This design was run with modified .lib files in place of the original ASAP7 PDK's. Gate delays, capacitances and power were changed (see the excerpt below), so these are not the results of the original ASAP7. The PDK's .lef, .gds and wire RC files are unchanged.

`config.mk`:
```
export PLATFORM = asap7
export DESIGN_NAME = alu_issue_seq_flat
export DESIGN_NICKNAME = d
export VERILOG_FILES = /design/src/rtl/alu_issue_seq_pkg.sv /design/src/rtl/alu_issue_seq_if.sv /design/src/rtl/alu_issue_seq_regfile.sv /design/src/rtl/alu_issue_seq.sv /design/src/flat_wrapper.sv
export SDC_FILE = /design/constraint.sdc
export NUM_CORES = 2
export LEC_CHECK = 0
export BC_NLDM_LIB_FILES = /design/modified/asap7sc7p5t_AO_RVT_FF_nldm_211120.lib /design/modified/asap7sc7p5t_INVBUF_RVT_FF_nldm_220122.lib /design/modified/asap7sc7p5t_OA_RVT_FF_nldm_211120.lib /design/modified/asap7sc7p5t_SIMPLE_RVT_FF_nldm_211120.lib /design/modified/asap7sc7p5t_SEQ_RVT_FF_nldm_220123.lib
export BUFFER_PORTS_ARGS = -buffer_cell BUFx4_ASAP7_75t_R
export CORE_ASPECT_RATIO = 2
export CORE_MARGIN = 2
export CORE_UTILIZATION = 63
export CORNER = BC
export CTS_BUF_LIST = BUFx8_ASAP7_75t_R
export DETAILED_ROUTE_END_ITERATION = 12
export PLACE_DENSITY_LB_ADDON = 0.15
export SYNTH_ARGS = -nofsm -noshare
export SYNTH_HDL_FRONTEND = slang
export SYNTH_SLANG_ARGS = --single-unit
```
`constraint.sdc`:
```
# times in ps, capacitances in fF
create_clock -name clock -period 345 [get_ports clock]
set_input_delay 69 -clock clock [delete_from_list [all_inputs] [get_ports clock]]
set_output_delay 69 -clock clock [all_outputs]
set_load 3 [all_outputs]
```
`src/rtl/alu_issue_seq_pkg.sv`:
```
// Shared definitions for the ALU issue sequencer: opcodes, instruction
// field layout, FSM state encoding and opcode classification helpers.
package alu_issue_seq_pkg;

  localparam logic [5:0] OP_ADD  = 6'd0;
  localparam logic [5:0] OP_SUB  = 6'd1;
  localparam logic [5:0] OP_SHL  = 6'd2;
  localparam logic [5:0] OP_SHR  = 6'd3;
  localparam logic [5:0] OP_MOV  = 6'd4;
  localparam logic [5:0] OP_LDH  = 6'd5;
  localparam logic [5:0] OP_MOV6 = 6'd6;
  localparam logic [5:0] OP_MOV7 = 6'd7;
  localparam logic [5:0] OP_EQ   = 6'd8;
  localparam logic [5:0] OP_LT   = 6'd9;
  localparam logic [5:0] OP_GT   = 6'd10;
  localparam logic [5:0] OP_NF1  = 6'd11;
  localparam logic [5:0] OP_AND  = 6'd12;
  localparam logic [5:0] OP_F1   = 6'd13;
  localparam logic [5:0] OP_JMP  = 6'd14;
  localparam logic [5:0] OP_JC   = 6'd15;
  localparam logic [5:0] OP_HALT = 6'd63;

  // Instruction word layout
  localparam int OPC_LSB   = 0;
  localparam int OPC_W     = 6;
  localparam int RD_LSB    = 6;
  localparam int RS1_LSB   = 10;
  localparam int RS2_LSB   = 14;
  localparam int REG_IDX_W = 4;
  localparam int HL_BIT    = 18;
  localparam int VAL_LSB   = 32;
  localparam int VAL_W     = 32;

  typedef enum logic [1:0] {FETCH, WAIT, EXEC, HALT} state_t;

  // Opcodes 0-7 write the ALU result back to rd
  function automatic logic op_writes_reg(input logic [5:0] op);
    return op <= OP_MOV7;
  endfunction

  // Opcodes 8-13 shift the flag pair and capture the compare result
  function automatic logic op_is_cmp(input logic [5:0] op);
    return (op >= OP_EQ) && (op <= OP_F1);
  endfunction

  // Anything above the jumps, other than HALT, is undefined
  function automatic logic op_is_illegal(input logic [5:0] op);
    return (op > OP_JC) && (op != OP_HALT);
  endfunction

endpackage

```
`src/rtl/alu_issue_seq_if.sv`:
```
// Bus bundle between the sequencer, instruction memory and the ALU.
// The master side is the sequencer; the slave side is memory plus ALU.
interface alu_issue_seq_if #(
  parameter int XLEN = 64,
  parameter int PC_W = 16
);
  logic            imem_req;
  logic [PC_W-1:0] imem_addr;
  logic            imem_valid;
  logic [63:0]     imem_data;
  logic [XLEN-1:0] alu_A;
  logic [XLEN-1:0] alu_B;
  logic [XLEN-1:0] alu_reg8;
  logic [31:0]     alu_value;
  logic            alu_highlow;
  logic            alu_F1;
  logic            alu_F2;
  logic [5:0]      alu_instr;
  logic [XLEN-1:0] alu_C;
  logic            alu_F3;
  logic            alu_addrch;
  logic [XLEN-1:0] alu_naddr;

  modport master (
    output imem_req, imem_addr,
    output alu_A, alu_B, alu_reg8, alu_value, alu_highlow, alu_F1, alu_F2, alu_instr,
    input  imem_valid, imem_data,
    input  alu_C, alu_F3, alu_addrch, alu_naddr
  );

  modport slave (
    input  imem_req, imem_addr,
    input  alu_A, alu_B, alu_reg8, alu_value, alu_highlow, alu_F1, alu_F2, alu_instr,
    output imem_valid, imem_data,
    output alu_C, alu_F3, alu_addrch, alu_naddr
  );
endinterface

```
`src/rtl/alu_issue_seq_regfile.sv`:
```
// Sequencer register file: two combinational read ports, a fixed read of
// register 8 (the ALU jump target), one synchronous write port.
module issue_regfile #(
  parameter int XLEN  = 64,
  parameter int NREGS = 16
) (
  input  logic                     clk,
  input  logic                     rst,
  input  logic                     i_we,
  input  logic [$clog2(NREGS)-1:0] i_wa,
  input  logic [XLEN-1:0]          i_wd,
  input  logic [$clog2(NREGS)-1:0] i_ra1,
  input  logic [$clog2(NREGS)-1:0] i_ra2,
  output logic [XLEN-1:0]          o_rd1,
  output logic [XLEN-1:0]          o_rd2,
  output logic [XLEN-1:0]          o_reg8
);

  logic [XLEN-1:0] r_regs [NREGS];

  // Storage: cleared on reset, single write per cycle otherwise
  always_ff @(posedge clk) begin
    if (rst) begin
      for (int i = 0; i < NREGS; i++) r_regs[i] <= '0;
    end else if (i_we) begin
      r_regs[i_wa] <= i_wd;
    end
  end

  assign o_rd1  = r_regs[i_ra1];
  assign o_rd2  = r_regs[i_ra2];
  assign o_reg8 = r_regs[8];

endmodule

```
`src/rtl/alu_issue_seq.sv`:
```
// ALU issue sequencer: fetches a 64-bit instruction word, drives the ALU
// for exactly one EXEC cycle, then commits result, flags and next pc.
module alu_issue_seq
  import alu_issue_seq_pkg::*;
#(
  parameter int XLEN  = 64,
  parameter int NREGS = 16,
  parameter int PC_W  = 16
) (
  input  logic             clock,
  input  logic             reset,
  alu_issue_seq_if.master  bus,
  output logic             halted,
  output logic             illegal,
  output logic [PC_W-1:0]  pc_out
);

  state_t                 r_state, w_next;
  logic [PC_W-1:0]        r_pc;
  logic [63:0]            r_ir;
  logic                   r_f1, r_f2, r_halted, r_illegal;
  logic                   w_req, w_exec, w_we;
  logic [5:0]             w_op;
  logic [REG_IDX_W-1:0]   w_rd, w_rs1, w_rs2;
  logic [XLEN-1:0]        w_rd1, w_rd2, w_reg8;
  logic                   w_unused_bits;

  assign w_op  = r_ir[OPC_LSB +: OPC_W];
  assign w_rd  = r_ir[RD_LSB  +: REG_IDX_W];
  assign w_rs1 = r_ir[RS1_LSB +: REG_IDX_W];
  assign w_rs2 = r_ir[RS2_LSB +: REG_IDX_W];
  assign w_we  = w_exec && op_writes_reg(w_op);

  // Reserved instruction bits and the jump target above the pc width are ignored
  assign w_unused_bits = ^{r_ir[31:19], bus.alu_naddr[XLEN-1:PC_W]};

  issue_regfile #(.XLEN(XLEN), .NREGS(NREGS)) u_regfile (
    .clk    (clock),
    .rst    (reset),
    .i_we   (w_we),
    .i_wa   (w_rd),
    .i_wd   (bus.alu_C),
    .i_ra1  (w_rs1),
    .i_ra2  (w_rs2),
    .o_rd1  (w_rd1),
    .o_rd2  (w_rd2),
    .o_reg8 (w_reg8)
  );

  // State register
  always_ff @(posedge clock) begin
    if (reset) r_state <= FETCH;
    else       r_state <= w_next;
  end

  // Next-state and per-state strobes
  always_comb begin
    w_next = r_state;
    w_req  = 1'b0;
    w_exec = 1'b0;
    case (r_state)
      FETCH: begin
        w_req  = 1'b1;
        w_next = WAIT;
      end
      WAIT: begin
        w_req = 1'b1;
        if (bus.imem_valid) w_next = EXEC;
      end
      EXEC: begin
        w_exec = 1'b1;
        if (op_is_illegal(w_op) || (w_op == OP_HALT)) w_next = HALT;
        else                                          w_next = FETCH;
      end
      default: w_next = HALT;
    endcase
  end

  // Instruction latch and commit of flags, pc and sticky status
  always_ff @(posedge clock) begin
    if (reset) begin
      r_pc      <= '0;
      r_ir      <= '0;
      r_f1      <= 1'b0;
      r_f2      <= 1'b0;
      r_halted  <= 1'b0;
      r_illegal <= 1'b0;
    end else begin
      if ((r_state == WAIT) && bus.imem_valid) r_ir <= bus.imem_data;
      if (w_exec) begin
        if (op_is_illegal(w_op)) begin
          r_illegal <= 1'b1;
          r_halted  <= 1'b1;
        end else if (w_op == OP_HALT) begin
          r_halted <= 1'b1;
        end else begin
          if (op_is_cmp(w_op)) begin
            r_f2 <= r_f1;
            r_f1 <= bus.alu_F3;
          end
          if (bus.alu_addrch) r_pc <= bus.alu_naddr[PC_W-1:0];
          else                r_pc <= r_pc + 1'b1;
        end
      end
    end
  end

  // A request is never presented while reset is held, even in FETCH
  assign bus.imem_req  = w_req & ~reset;
  assign bus.imem_addr = r_pc;

  assign bus.alu_A       = w_exec ? w_rd1  : '0;
  assign bus.alu_B       = w_exec ? w_rd2  : '0;
  assign bus.alu_reg8    = w_exec ? w_reg8 : '0;
  assign bus.alu_value   = w_exec ? r_ir[VAL_LSB +: VAL_W] : '0;
  assign bus.alu_highlow = w_exec & r_ir[HL_BIT];
  assign bus.alu_F1      = w_exec & r_f1;
  assign bus.alu_F2      = w_exec & r_f2;
  assign bus.alu_instr   = w_exec ? w_op : '0;

  assign halted  = r_halted;
  assign illegal = r_illegal;
  assign pc_out  = r_pc;

endmodule
```
`src/flat_wrapper.sv`:
```
// flat-port wrapper written by rule: the top's interface ports become plain ports
module alu_issue_seq_flat import alu_issue_seq_pkg::*;
#(
  parameter int XLEN  = 64,
  parameter int NREGS = 16,
  parameter int PC_W  = 16
)
  (clock, reset, halted, illegal, pc_out, bus_imem_req, bus_imem_addr, bus_alu_A, bus_alu_B, bus_alu_reg8, bus_alu_value, bus_alu_highlow, bus_alu_F1, bus_alu_F2, bus_alu_instr, bus_imem_valid, bus_imem_data, bus_alu_C, bus_alu_F3, bus_alu_addrch, bus_alu_naddr);
  alu_issue_seq_if #(.XLEN(XLEN), .PC_W(PC_W)) bus_i ();
  input  logic clock;
  input  logic reset;
  output logic halted;
  output logic illegal;
  output logic [PC_W-1:0] pc_out;
  output wire logic [$bits(bus_i.imem_req)-1:0] bus_imem_req;
  output wire logic [$bits(bus_i.imem_addr)-1:0] bus_imem_addr;
  output wire logic [$bits(bus_i.alu_A)-1:0] bus_alu_A;
  output wire logic [$bits(bus_i.alu_B)-1:0] bus_alu_B;
  output wire logic [$bits(bus_i.alu_reg8)-1:0] bus_alu_reg8;
  output wire logic [$bits(bus_i.alu_value)-1:0] bus_alu_value;
  output wire logic [$bits(bus_i.alu_highlow)-1:0] bus_alu_highlow;
  output wire logic [$bits(bus_i.alu_F1)-1:0] bus_alu_F1;
  output wire logic [$bits(bus_i.alu_F2)-1:0] bus_alu_F2;
  output wire logic [$bits(bus_i.alu_instr)-1:0] bus_alu_instr;
  input wire logic [$bits(bus_i.imem_valid)-1:0] bus_imem_valid;
  input wire logic [$bits(bus_i.imem_data)-1:0] bus_imem_data;
  input wire logic [$bits(bus_i.alu_C)-1:0] bus_alu_C;
  input wire logic [$bits(bus_i.alu_F3)-1:0] bus_alu_F3;
  input wire logic [$bits(bus_i.alu_addrch)-1:0] bus_alu_addrch;
  input wire logic [$bits(bus_i.alu_naddr)-1:0] bus_alu_naddr;
  assign bus_imem_req = bus_i.imem_req;
  assign bus_imem_addr = bus_i.imem_addr;
  assign bus_alu_A = bus_i.alu_A;
  assign bus_alu_B = bus_i.alu_B;
  assign bus_alu_reg8 = bus_i.alu_reg8;
  assign bus_alu_value = bus_i.alu_value;
  assign bus_alu_highlow = bus_i.alu_highlow;
  assign bus_alu_F1 = bus_i.alu_F1;
  assign bus_alu_F2 = bus_i.alu_F2;
  assign bus_alu_instr = bus_i.alu_instr;
  assign bus_i.imem_valid = bus_imem_valid;
  assign bus_i.imem_data = bus_imem_data;
  assign bus_i.alu_C = bus_alu_C;
  assign bus_i.alu_F3 = bus_alu_F3;
  assign bus_i.alu_addrch = bus_alu_addrch;
  assign bus_i.alu_naddr = bus_alu_naddr;
  alu_issue_seq #(.XLEN(XLEN), .NREGS(NREGS), .PC_W(PC_W)) u_core (.clock(clock), .reset(reset), .bus(bus_i), .halted(halted), .illegal(illegal), .pc_out(pc_out));
endmodule
```
`asap7_excerpts/config.mk`:
```
# Some lines of asap7/config.mk
# A value set with ?= is a default, which the design's own settings replace.
export DONT_USE_CELLS          = *x1p*_ASAP7* *xp*_ASAP7*
export DONT_USE_CELLS          += SDF* ICG*
export IO_PLACER_H             ?= M4
export IO_PLACER_V             ?= M5
export PLACE_DENSITY ?= 0.60
export MIN_ROUTING_LAYER       ?= M2
export MIN_CLK_ROUTING_LAYER   ?= M4
export MAX_ROUTING_LAYER       ?= M7
```
`asap7_excerpts/tech.lef`:
```
# Some lines of asap7/lef/asap7_tech_1x_201209.lef
LAYER M1
  TYPE ROUTING ;
  DIRECTION VERTICAL ;
  PITCH 0.036 ;
  WIDTH 0.018 ;
END M1
LAYER M2
  TYPE ROUTING ;
  DIRECTION HORIZONTAL ;
  WIDTH 0.018 ;
  PITCH 0.045 0.036 ;
END M2
LAYER M3
  TYPE ROUTING ;
  DIRECTION VERTICAL ;
  PITCH 0.036 ;
  WIDTH 0.018 ;
END M3
LAYER M4
  TYPE ROUTING ;
  DIRECTION HORIZONTAL ;
  PITCH 0.048 ;
  WIDTH 0.024 ;
END M4
LAYER M5
  TYPE ROUTING ;
  DIRECTION VERTICAL ;
  PITCH 0.048 ;
  WIDTH 0.024 ;
END M5
LAYER M6
  TYPE ROUTING ;
  DIRECTION HORIZONTAL ;
  PITCH 0.064 ;
  WIDTH 0.032 ;
END M6
LAYER M7
  TYPE ROUTING ;
  DIRECTION VERTICAL ;
  PITCH 0.064 ;
  WIDTH 0.032 ;
  TYPE ROUTING ;
  DIRECTION VERTICAL ;
END M7
# Some lines of asap7/lef/asap7sc7p5t_28_R_1x_220121a.lef
SITE asap7sc7p5t
  CLASS CORE ;
  SIZE 0.054 BY 0.270 ;
END asap7sc7p5t
```
`asap7_excerpts/setRC.tcl`:
```
# Some lines of asap7/setRC.tcl
# kohm/um and fF/um, for estimates until the routed wires are extracted.
set_layer_rc -layer M2 -resistance 4.62311E-02 -capacitance 1.84542E-01
set_layer_rc -layer M3 -resistance 3.63251E-02 -capacitance 1.53955E-01
set_layer_rc -layer M4 -resistance 2.03083E-02 -capacitance 1.89434E-01
set_layer_rc -layer M5 -resistance 1.93005E-02 -capacitance 1.71593E-01
set_layer_rc -layer M6 -resistance 1.18619E-02 -capacitance 1.76146E-01
set_layer_rc -layer M7 -resistance 1.25311E-02 -capacitance 1.47030E-01
set_wire_rc -signal -resistance 3.23151E-02 -capacitance 1.73323E-01
set_wire_rc -clock -resistance 5.13971E-02 -capacitance 1.44549E-01
```
`asap7_excerpts/modified/cells.lib`:
```
/* Modified .lib (not the original ASAP7 values) */
/* Excerpt of the modified library that the flow read. It holds, for a selection of cell families,
   the type with the most total area after synthesis. Some cells of the worst setup path after
   layout are included. Delay tables are given for some arcs of that path, cut to the rows and
   columns near its slews and loads. Of an arc's conditions, only those that set its delay on the
   path are kept. Further tables are examples, with their first few index points only. All files
   have the units and conditions of the first. Everything else is left out. */
/* /design/modified/asap7sc7p5t_AO_RVT_FF_nldm_211120.lib (modified) */
library (asap7sc7p5t_AO_RVT_FF_nldm_211120) {
  delay_model : table_lookup;
  capacitive_load_unit (1,ff);
  leakage_power_unit : "1pW";
  time_unit : "1ps";
  voltage_unit : "1V";
  nom_voltage : 0.77;
  lu_table_template (delay_template_7x7_x1) {
    variable_1 : input_net_transition;
    variable_2 : total_output_net_capacitance;
  }
  cell (AO21x1_ASAP7_75t_R) {
    area : 0.08748;
    leakage_power () {
      value : 62.3315;
    }
    pin (Y) {
      direction : output;
      function : "(A1 * A2) + (B)";
    }
    pin (A1) {
      direction : input;
      capacitance : 0.626208;
    }
    pin (A2) {
      direction : input;
      capacitance : 0.640515;
    }
    pin (B) {
      direction : input;
      capacitance : 0.640808;
    }
  }
  cell (AO32x1_ASAP7_75t_R) {
    area : 0.11664;
    pin (Y) {
      direction : output;
      function : "(A1 * A2 * A3) + (B1 * B2)";
      timing () {
        related_pin : "B1";
        timing_sense : positive_unate;
        timing_type : combinational;
        when : "(A1 * A2 * !A3 * B2)";
        cell_fall (delay_template_7x7_x1) {
          index_1 ("5, 10, 20");
          index_2 ("2.88, 5.76");
          values ( \
            "24.553, 31.1263", \
            "25.7471, 32.3331", \
            "28.5665, 35.1464" \
          );
        }
      }
    }
    pin (A1) {
      direction : input;
      capacitance : 0.561492;
    }
    pin (A2) {
      direction : input;
      capacitance : 0.474434;
    }
    pin (A3) {
      direction : input;
      capacitance : 0.522622;
    }
    pin (B1) {
      direction : input;
      capacitance : 0.490768;
    }
    pin (B2) {
      direction : input;
      capacitance : 0.44752;
    }
  }
}
/* /design/modified/asap7sc7p5t_INVBUF_RVT_FF_nldm_220122.lib (modified) */
library (asap7sc7p5t_INVBUF_RVT_FF_nldm_211120) {
  lu_table_template (delay_template_7x7_x1) {
    variable_1 : input_net_transition;
    variable_2 : total_output_net_capacitance;
  }
  cell (BUFx12f_ASAP7_75t_R) {
    area : 0.26244;
    pin (Y) {
      direction : output;
      function : "A";
      timing () {
        related_pin : "A";
        timing_sense : positive_unate;
        timing_type : combinational;
        cell_fall (delay_template_7x7_x1) {
          index_1 ("10, 20, 40");
          index_2 ("23.04, 46.08, 92.16");
          values ( \
            "16.6857, 21.3479, 30.1864", \
            "19.4225, 24.0973, 32.9305", \
            "23.5154, 28.2717, 37.1715" \
          );
        }
      }
    }
    pin (A) {
      direction : input;
      capacitance : 2.5237;
    }
  }
  cell (BUFx2_ASAP7_75t_R) {
    area : 0.0729;
    leakage_power () {
      value : 66.1037;
    }
    pin (Y) {
      direction : output;
      function : "A";
    }
    pin (A) {
      direction : input;
      capacitance : 0.559731;
    }
  }
  cell (INVx1_ASAP7_75t_R) {
    area : 0.04374;
    leakage_power () {
      value : 17.6127;
    }
    pin (Y) {
      direction : output;
      function : "!A";
      timing () {
        related_pin : "A";
        timing_sense : negative_unate;
        timing_type : combinational;
        cell_rise (delay_template_7x7_x1) {
          index_1 ("5, 10, 20");
          index_2 ("0.72, 1.44");
          values ( \
            "7.41321, 10.232", \
            "9.52282, 12.6323", \
            "12.5083, 16.6386" \
          );
        }
      }
    }
    pin (A) {
      direction : input;
      capacitance : 0.629019;
    }
  }
}
/* /design/modified/asap7sc7p5t_OA_RVT_FF_nldm_211120.lib (modified) */
library (asap7sc7p5t_OA_RVT_FF_nldm_211120) {
  lu_table_template (delay_template_7x7_x1) {
    variable_1 : input_net_transition;
    variable_2 : total_output_net_capacitance;
  }
  power_lut_template (power_template_7x7_x1) {
    variable_1 : input_transition_time;
    variable_2 : total_output_net_capacitance;
  }
  cell (OA211x2_ASAP7_75t_R) {
    area : 0.11664;
    leakage_power () {
      value : 61.5272;
    }
    pin (Y) {
      direction : output;
      function : "(A1 * B * C) + (A2 * B * C)";
      timing () {
        related_pin : "C";
        timing_sense : positive_unate;
        timing_type : combinational;
        when : "(A1 * A2 * B)";
        cell_fall (delay_template_7x7_x1) {
          index_1 ("80, 160, 320");
          index_2 ("1.44, 2.88");
          values ( \
            "47.5277, 50.4215", \
            "63.8084, 66.9921", \
            "88.1219, 91.7039" \
          );
        }
      }
      internal_power () {
        related_pin : "C";
        when : "(!A1 * A2 * B)";
        rise_power (power_template_7x7_x1) {
          index_1 ("5, 10");
          index_2 ("1.44, 2.88, 5.76");
          values ( \
            "0.31927, 0.327616, 0.340462", \
            "0.316309, 0.324373, 0.33733" \
          );
        }
      }
    }
    pin (A1) {
      direction : input;
      capacitance : 0.573636;
    }
    pin (A2) {
      direction : input;
      capacitance : 0.604644;
    }
    pin (B) {
      direction : input;
      capacitance : 0.463238;
    }
    pin (C) {
      direction : input;
      capacitance : 0.474097;
    }
  }
}
/* /design/modified/asap7sc7p5t_SIMPLE_RVT_FF_nldm_211120.lib (modified) */
library (asap7sc7p5t_SIMPLE_RVT_FF_nldm_250407) {
  lu_table_template (delay_template_7x7) {
    variable_1 : input_net_transition;
    variable_2 : total_output_net_capacitance;
  }
  power_lut_template (power_template_7x7) {
    variable_1 : input_transition_time;
    variable_2 : total_output_net_capacitance;
  }
  cell (AND2x2_ASAP7_75t_R) {
    area : 0.08748;
    cell_leakage_power : 57.5754;
    leakage_power () {
      value : 57.5754;
    }
    pin (Y) {
      direction : output;
      function : "(A * B)";
      timing () {
        related_pin : "A";
        timing_sense : positive_unate;
        timing_type : combinational;
        cell_rise (delay_template_7x7) {
          index_1 ("5, 10, 20");
          index_2 ("1.44, 2.88");
          values ( \
            "12.754, 14.9379", \
            "13.6053, 15.7871", \
            "15.1246, 17.318" \
          );
        }
      }
    }
    pin (A) {
      direction : input;
      capacitance : 0.503319;
    }
    pin (B) {
      direction : input;
      capacitance : 0.51354;
    }
  }
  cell (NAND2x1_ASAP7_75t_R) {
    area : 0.08748;
    cell_leakage_power : 29.9393;
    leakage_power () {
      value : 29.9393;
    }
    pin (Y) {
      direction : output;
      function : "(!A) + (!B)";
      timing () {
        related_pin : "A";
        timing_sense : negative_unate;
        timing_type : combinational;
        cell_rise (delay_template_7x7) {
          index_1 ("5, 10, 20");
          index_2 ("0.72, 1.44, 2.88");
          values ( \
            "6.4366, 8.09848, 11.3289", \
            "7.797, 9.46881, 12.7212", \
            "10.2043, 12.1934, 15.5741" \
          );
        }
      }
      internal_power () {
        related_pin : "B";
        rise_power (power_template_7x7) {
          index_1 ("5, 10");
          index_2 ("0.72, 1.44");
          values ( \
            "0.3082, 0.336963", \
            "0.281097, 0.306051" \
          );
        }
      }
    }
    pin (A) {
      direction : input;
      capacitance : 1.11135;
    }
    pin (B) {
      direction : input;
      capacitance : 1.11297;
    }
  }
  cell (NOR3x1_ASAP7_75t_R) {
    area : 0.16038;
    cell_leakage_power : 34.4256;
    leakage_power () {
      value : 34.4256;
    }
    pin (Y) {
      direction : output;
      function : "(!A * !B * !C)";
      timing () {
        related_pin : "A";
        timing_sense : negative_unate;
        timing_type : combinational;
        cell_rise (delay_template_7x7) {
          index_1 ("5, 10");
          index_2 ("0.72, 1.44");
          values ( \
            "8.77579, 11.4759", \
            "10.5581, 13.2944" \
          );
        }
      }
    }
    pin (A) {
      direction : input;
      capacitance : 1.33476;
    }
    pin (B) {
      direction : input;
      capacitance : 1.29874;
    }
    pin (C) {
      direction : input;
      capacitance : 1.2622;
    }
  }
  cell (OR3x1_ASAP7_75t_R) {
    area : 0.08748;
    cell_leakage_power : 42.2279;
    leakage_power () {
      value : 42.2279;
    }
    pin (Y) {
      direction : output;
      function : "(A) + (B) + (C)";
      timing () {
        related_pin : "C";
        timing_sense : positive_unate;
        timing_type : combinational;
        cell_fall (delay_template_7x7) {
          index_1 ("10, 20");
          index_2 ("0.72, 1.44, 2.88");
          values ( \
            "21.4578, 24.1265, 28.5551", \
            "23.2286, 25.8851, 30.3157" \
          );
        }
      }
    }
    pin (A) {
      direction : input;
      capacitance : 0.634084;
    }
    pin (B) {
      direction : input;
      capacitance : 0.594791;
    }
    pin (C) {
      direction : input;
      capacitance : 0.62688;
    }
  }
  cell (XNOR2x2_ASAP7_75t_R) {
    area : 0.16038;
    cell_leakage_power : 69.4643;
    leakage_power () {
      value : 69.4643;
    }
    pin (Y) {
      direction : output;
      function : "(A * B) + (!A * !B)";
      timing () {
        related_pin : "A";
        timing_sense : non_unate;
        timing_type : combinational;
        cell_rise (delay_template_7x7) {
          index_1 ("5, 10, 20");
          index_2 ("1.44, 2.88");
          values ( \
            "30.4809, 33.814", \
            "32.1793, 35.5203", \
            "35.152, 38.4887" \
          );
        }
      }
    }
    pin (A) {
      direction : input;
      capacitance : 0.952371;
    }
    pin (B) {
      direction : input;
      capacitance : 0.892619;
    }
  }
}
/* /design/modified/asap7sc7p5t_SEQ_RVT_FF_nldm_220123.lib (modified) */
library (asap7sc7p5t_SEQ_RVT_FF_nldm_220123) {
  lu_table_template (delay_template_7x7) {
    variable_1 : input_net_transition;
    variable_2 : total_output_net_capacitance;
  }
  power_lut_template (passive_power_template_7x1) {
    variable_1 : input_transition_time;
  }
  cell (DFFHQNx1_ASAP7_75t_R) {
    area : 0.2916;
    leakage_power () {
      value : 120.558;
    }
    pin (QN) {
      direction : output;
      function : "IQN";
    }
    pin (CLK) {
      direction : input;
      capacitance : 0.464589;
      internal_power () {
        when : "(!D * !QN)";
        fall_power (passive_power_template_7x1) {
          index_1 ("5, 10");
          values ( \
            "0.817531, 0.810932" \
          );
        }
      }
    }
    pin (D) {
      direction : input;
      capacitance : 0.553001;
    }
    ff (IQN,IQNN) {
      clocked_on : "CLK";
      next_state : "!D";
    }
  }
  cell (DFFHQNx3_ASAP7_75t_R) {
    area : 0.32076;
    pin (QN) {
      direction : output;
      function : "IQN";
      timing () {
        related_pin : "CLK";
        timing_sense : non_unate;
        timing_type : rising_edge;
        cell_fall (delay_template_7x7) {
          index_1 ("10, 20");
          index_2 ("1.44, 2.88, 5.76, 11.52");
          values ( \
            "54.6064, 58.3527, 64.4902, 74.0934", \
            "57.7645, 61.5126, 67.6514, 77.2562" \
          );
        }
      }
    }
    pin (CLK) {
      direction : input;
      capacitance : 0.464735;
    }
    pin (D) {
      direction : input;
      capacitance : 0.55326;
    }
    ff (IQN,IQNN) {
      clocked_on : "CLK";
      next_state : "!D";
    }
  }
}
```
The following results are with the modified .lib, not the original.
# == The excerpt's cells in the synthesized netlist ==
# synth_cells_by_type
cell_type,n,total_area_um2
DFFHQNx1,1105,322.218
OA211x2,918,107.076
NAND2x1,958,83.806
BUFx2,754,54.967
AO21x1,482,42.165
NOR3x1,257,41.218
OR3x1,423,37.004
INVx1,505,22.089
AND2x2,99,8.661
AO32x1,58,6.765
XNOR2x2,1,0.160
types not in the excerpt (20),2122,230.379
all cells,7682,956.506

# == Worst setup path after layout, arc by arc ==
# Loads are pin plus wire capacitance. Wire resistance can move a delay away from a plain table lookup.
# layout_launch
path_type,flip-flop to output port
launch_clock_arrival_ps,73.8
# layout_path_arcs
cell_type,pins,edges,wire_delay_in_ps,in_slew_ps,load_fF,arc_delay_ps,out_arrival_ps
DFFHQNx3,CLK->QN,rise->fall,0.0,11.8,5.35,63.8,137.7
BUFx6f,A->Y,fall->fall,0.2,31.5,11.18,19.9,157.8
BUFx12f,A->Y,fall->fall,2.4,15.3,36.66,14.7,174.9
OA211x2,C->Y,fall->fall,33.5,105.8,0.67,51.2,259.6
OR3x1,C->Y,fall->fall,0.0,11.1,1.73,25.1,284.8
OA21x2,B->Y,fall->fall,0.3,16.0,0.57,13.7,298.7
AO32x1,B1->Y,fall->fall,0.0,5.5,3.19,24.9,323.7
BUFx4f,A->Y,fall->fall,1.2,20.2,3.57,16.1,341.0
# layout_path_end
arrival_time_ps,341.4
t_required_ps,276.0
slack_ps,-65.4

The following results are with the modified .lib, not the original.
==> results.ini <==
[global_route]
globalRouteTotalUtil_pct = 16.89
top_usage_layer = M3
grt_pass1_wl_um = 39680
grt_overflow_total = 0
grt_max_degree = 86
use_m4_pct = 5.158
grt_pass1_vias = 67700
m2_usage_pct = 34.75
grt_util_m3_pct = 37.80

[drt]
num_vias = 78160
drtPass1Iterations = 4
m4WireLength_um = 4604
viasPerCell = 9.108
m2Wirelength_um = 7955
post-route-drc-count = 0
avgRoutedWirePerCell_um = 3.304
detail_route.wirelength_um = 28360
drtIter0Drc = 2167
m3_length_um = 14800
ant_nets = 0

[timing]
rsz0062_at_grt = true
finalSetupViolations = 129
finalHoldViolations = 0
drv_slew = 0
max_freq_mhz = 2437
period_minus_slack_ps = 410.4
worst-slew-pin-transition_ps = 285.7
finalSetupTns_ps = -3971
slew_headroom_pct = 10.71
fin_crit_sh_pct = 119.0
skew_ps = 5.113
fin_ws_ps = -65.42
fin_hold_ws_ps = 15.52

[clock_network]
cts_root_buf = BUFx8
cts_max_level = 3
cts_hold_buf = 0
clk_latency_ps = 71
clock_sinks = 1105
cts_made_buffers = 111
clockBufferDepth = 3
clk_pin_slew_ps = 12
cts_tree = done

[synthesis]
yosysWarnings = 1
ys_ff_latch = 1105
yosys.area.top_type_share_pct = 33.69
ys_types = 31
synthTopCellsByArea = DFFHQNx1, OA211x2, OAI21x1
syn-num-nets = 7879
synth_top_area_cell = DFFHQNx1
syn_area_per_cell_um2 = 0.1245
syn_area_um2 = 956.5
ys_seq_area_share_pct = 33.69
syn_inst = 7682

[setup_path]
r2r-end = u_core.u_regfile.r_regs[15][20]$_SDFFCE_PN0P_
cp_max_fo = 40
crit_arrival_ps = 341
critPathLaunchType = register
reg2regPathDepth = 7
endpoint_kind = output port
required_ps = 276
worstSetupPathType = reg -> out
rr_startpoint = u_core.r_ir[3]$_SDFFE_PP0P_
reg2reg_slack_ps = 31

[power_and_ir_drop]
p_leak_nw = 570.5
p_per_area_nw_per_um2 = 10920
p_total_mw = 11.79
irDropWorstVdd_uv = 7891

[cells_and_area]
design_area_um2 = 1080
syn2layout_area_growth_pct = 12.87
final_cell_mix = DFFHQNx1, NAND2x1, OA211x2
num_antenna_cells = 0
finish.utilization_pct = 71.66
mostFrequentLayoutCell = DFFHQNx1
regArea_um2 = 322.4
multi_input_area_um2 = 545.6
nNetsFinal = 8181
fillers = 7479
layoutNonFillerInstCount = 8582
drive_gt1_share_pct = 40.12

[flow_run]
cap_violations = 0

[hold_path]
hold_path_depth = 2
holdPathEnd = u_core.r_ir[45]$_SDFFE_PP0P_
hold_class = in -> reg
hold_start = bus_imem_data[45]

[placed_design]
place.port_buffers = 403
hpwl_um = 17600
dp.cells = 8091
dpl_worst_slack_ps = 7.032
gp_congestion = 0.6157
place_area_um2 = 988.0

[floorplanning]
start_util_pct = 63.49
die-area_um2 = 1865
core_region_area_um2 = 1507
io_pins = 465
rows = 203
fp.dieH_um = 59.10
chipWidth_um = 31.55

[run_status]
violations = setup timing
status = complete, but fails checks

==> critical path, stage by stage, from the launching register on <==
cell      delay [ps]
DFFHQNx3          64
BUFx6f            20
BUFx12f           15
OA211x2           51
OR3x1             25
OA21x2            14
AO32x1            25
BUFx4f            16
==> report_power, final <==
group          switching [mW]  internal (mW)  leakage [nW]
Sequential             0.0552           5.51           146
Combinational            1.26           1.39           408
Clock                    1.66           1.91          16.2
Total                    2.98           8.81           570
==> cell families (layout without fill, tap and decap cells) <==
family	after synthesis	count (layout)	share of synthesized area [%]
AO/OA/AOI/OAI	3248	3248	37.12
AND/OR/NAND/NOR	1937	1937	19.73
buffers and inverters	1391	1783	9.449
flip-flops	1105	1105	33.69
XOR/XNOR	1	1	0.01677
==> how the worst max path moves through the flow <==
stage	start	slack, ps	end	cells after the start
3_3_place_gp	register	6	bus_alu_B[23]	7
3_5_place_dp	register	7	bus_alu_B[23]	7
5_1_grt	register	-69	bus_alu_B[60]	7
6_report	register	-65	bus_alu_B[60]	7
2_1_floorplan	register	72	bus_alu_A[62]	9
4_1_cts	register	-44	bus_alu_A[26]	9
==> registers in the layout, indices dropped and copies added, names as in the netlist, named ones only <==
| register | flops |
|---|---|
| u_core.r_ir | 51 |
| u_core.bus.imem_addr | 16 |
| u_core.r_f1 | 1 |
| u_core.r_state | 2 |
| u_core.u_regfile.r_regs | 1024 |
| u_core.r_f2 | 1 |
| u_core.illegal | 1 |
| u_core.halted | 1 |
==> cell usage after synthesis (all sizes together) <==
cell type and instances:
AND2 99, AND3 16, AND4 8, AND5 1, AO21 482, AO22 6
AO32 58, AO33 76, AOI21 2, AOI211 1, AOI22 13, BUF 884
DFFHQN 1105, INV 507, NAND2 958, NAND3 1, NOR2 152, NOR3 257
OA21 858, OA211 918, OAI21 834, OR2 5, OR3 423, OR4 12
OR5 5, XNOR2 1
==> layer usage <==
layer | share of wire, % | vias to the layer above
M7 | 0.060 | -
M6 | 0.046 | 6
M5 | 3.4 | 18
M4 | 16 | 713
M3 | 52 | 6907
M2 | 28 | 42890
M1 | - | 27630
==> timing repair <==
item / 4_1_cts / 5_1_grt
endpoints found under the hold margin: 0 / 0
setup buffers: 74 / 101
resized for setup: 521 / 285
pin swaps: 122 / 213
cloned: 67 / 51
endpoints found under the setup margin: 165 / 150
==> final cells by class <==
class | instances | area share [%]
tap | 508 | 1.372
clock buffer | 132 | 2.139
inverter | 507 | 2.097
sequential | 1105 | 29.86
clock inverter | 71 | 0.3403
timing repair buffer | 1073 | 13.65
multi-input combinational | 5186 | 50.53
(Power assumes the default switching activity.)
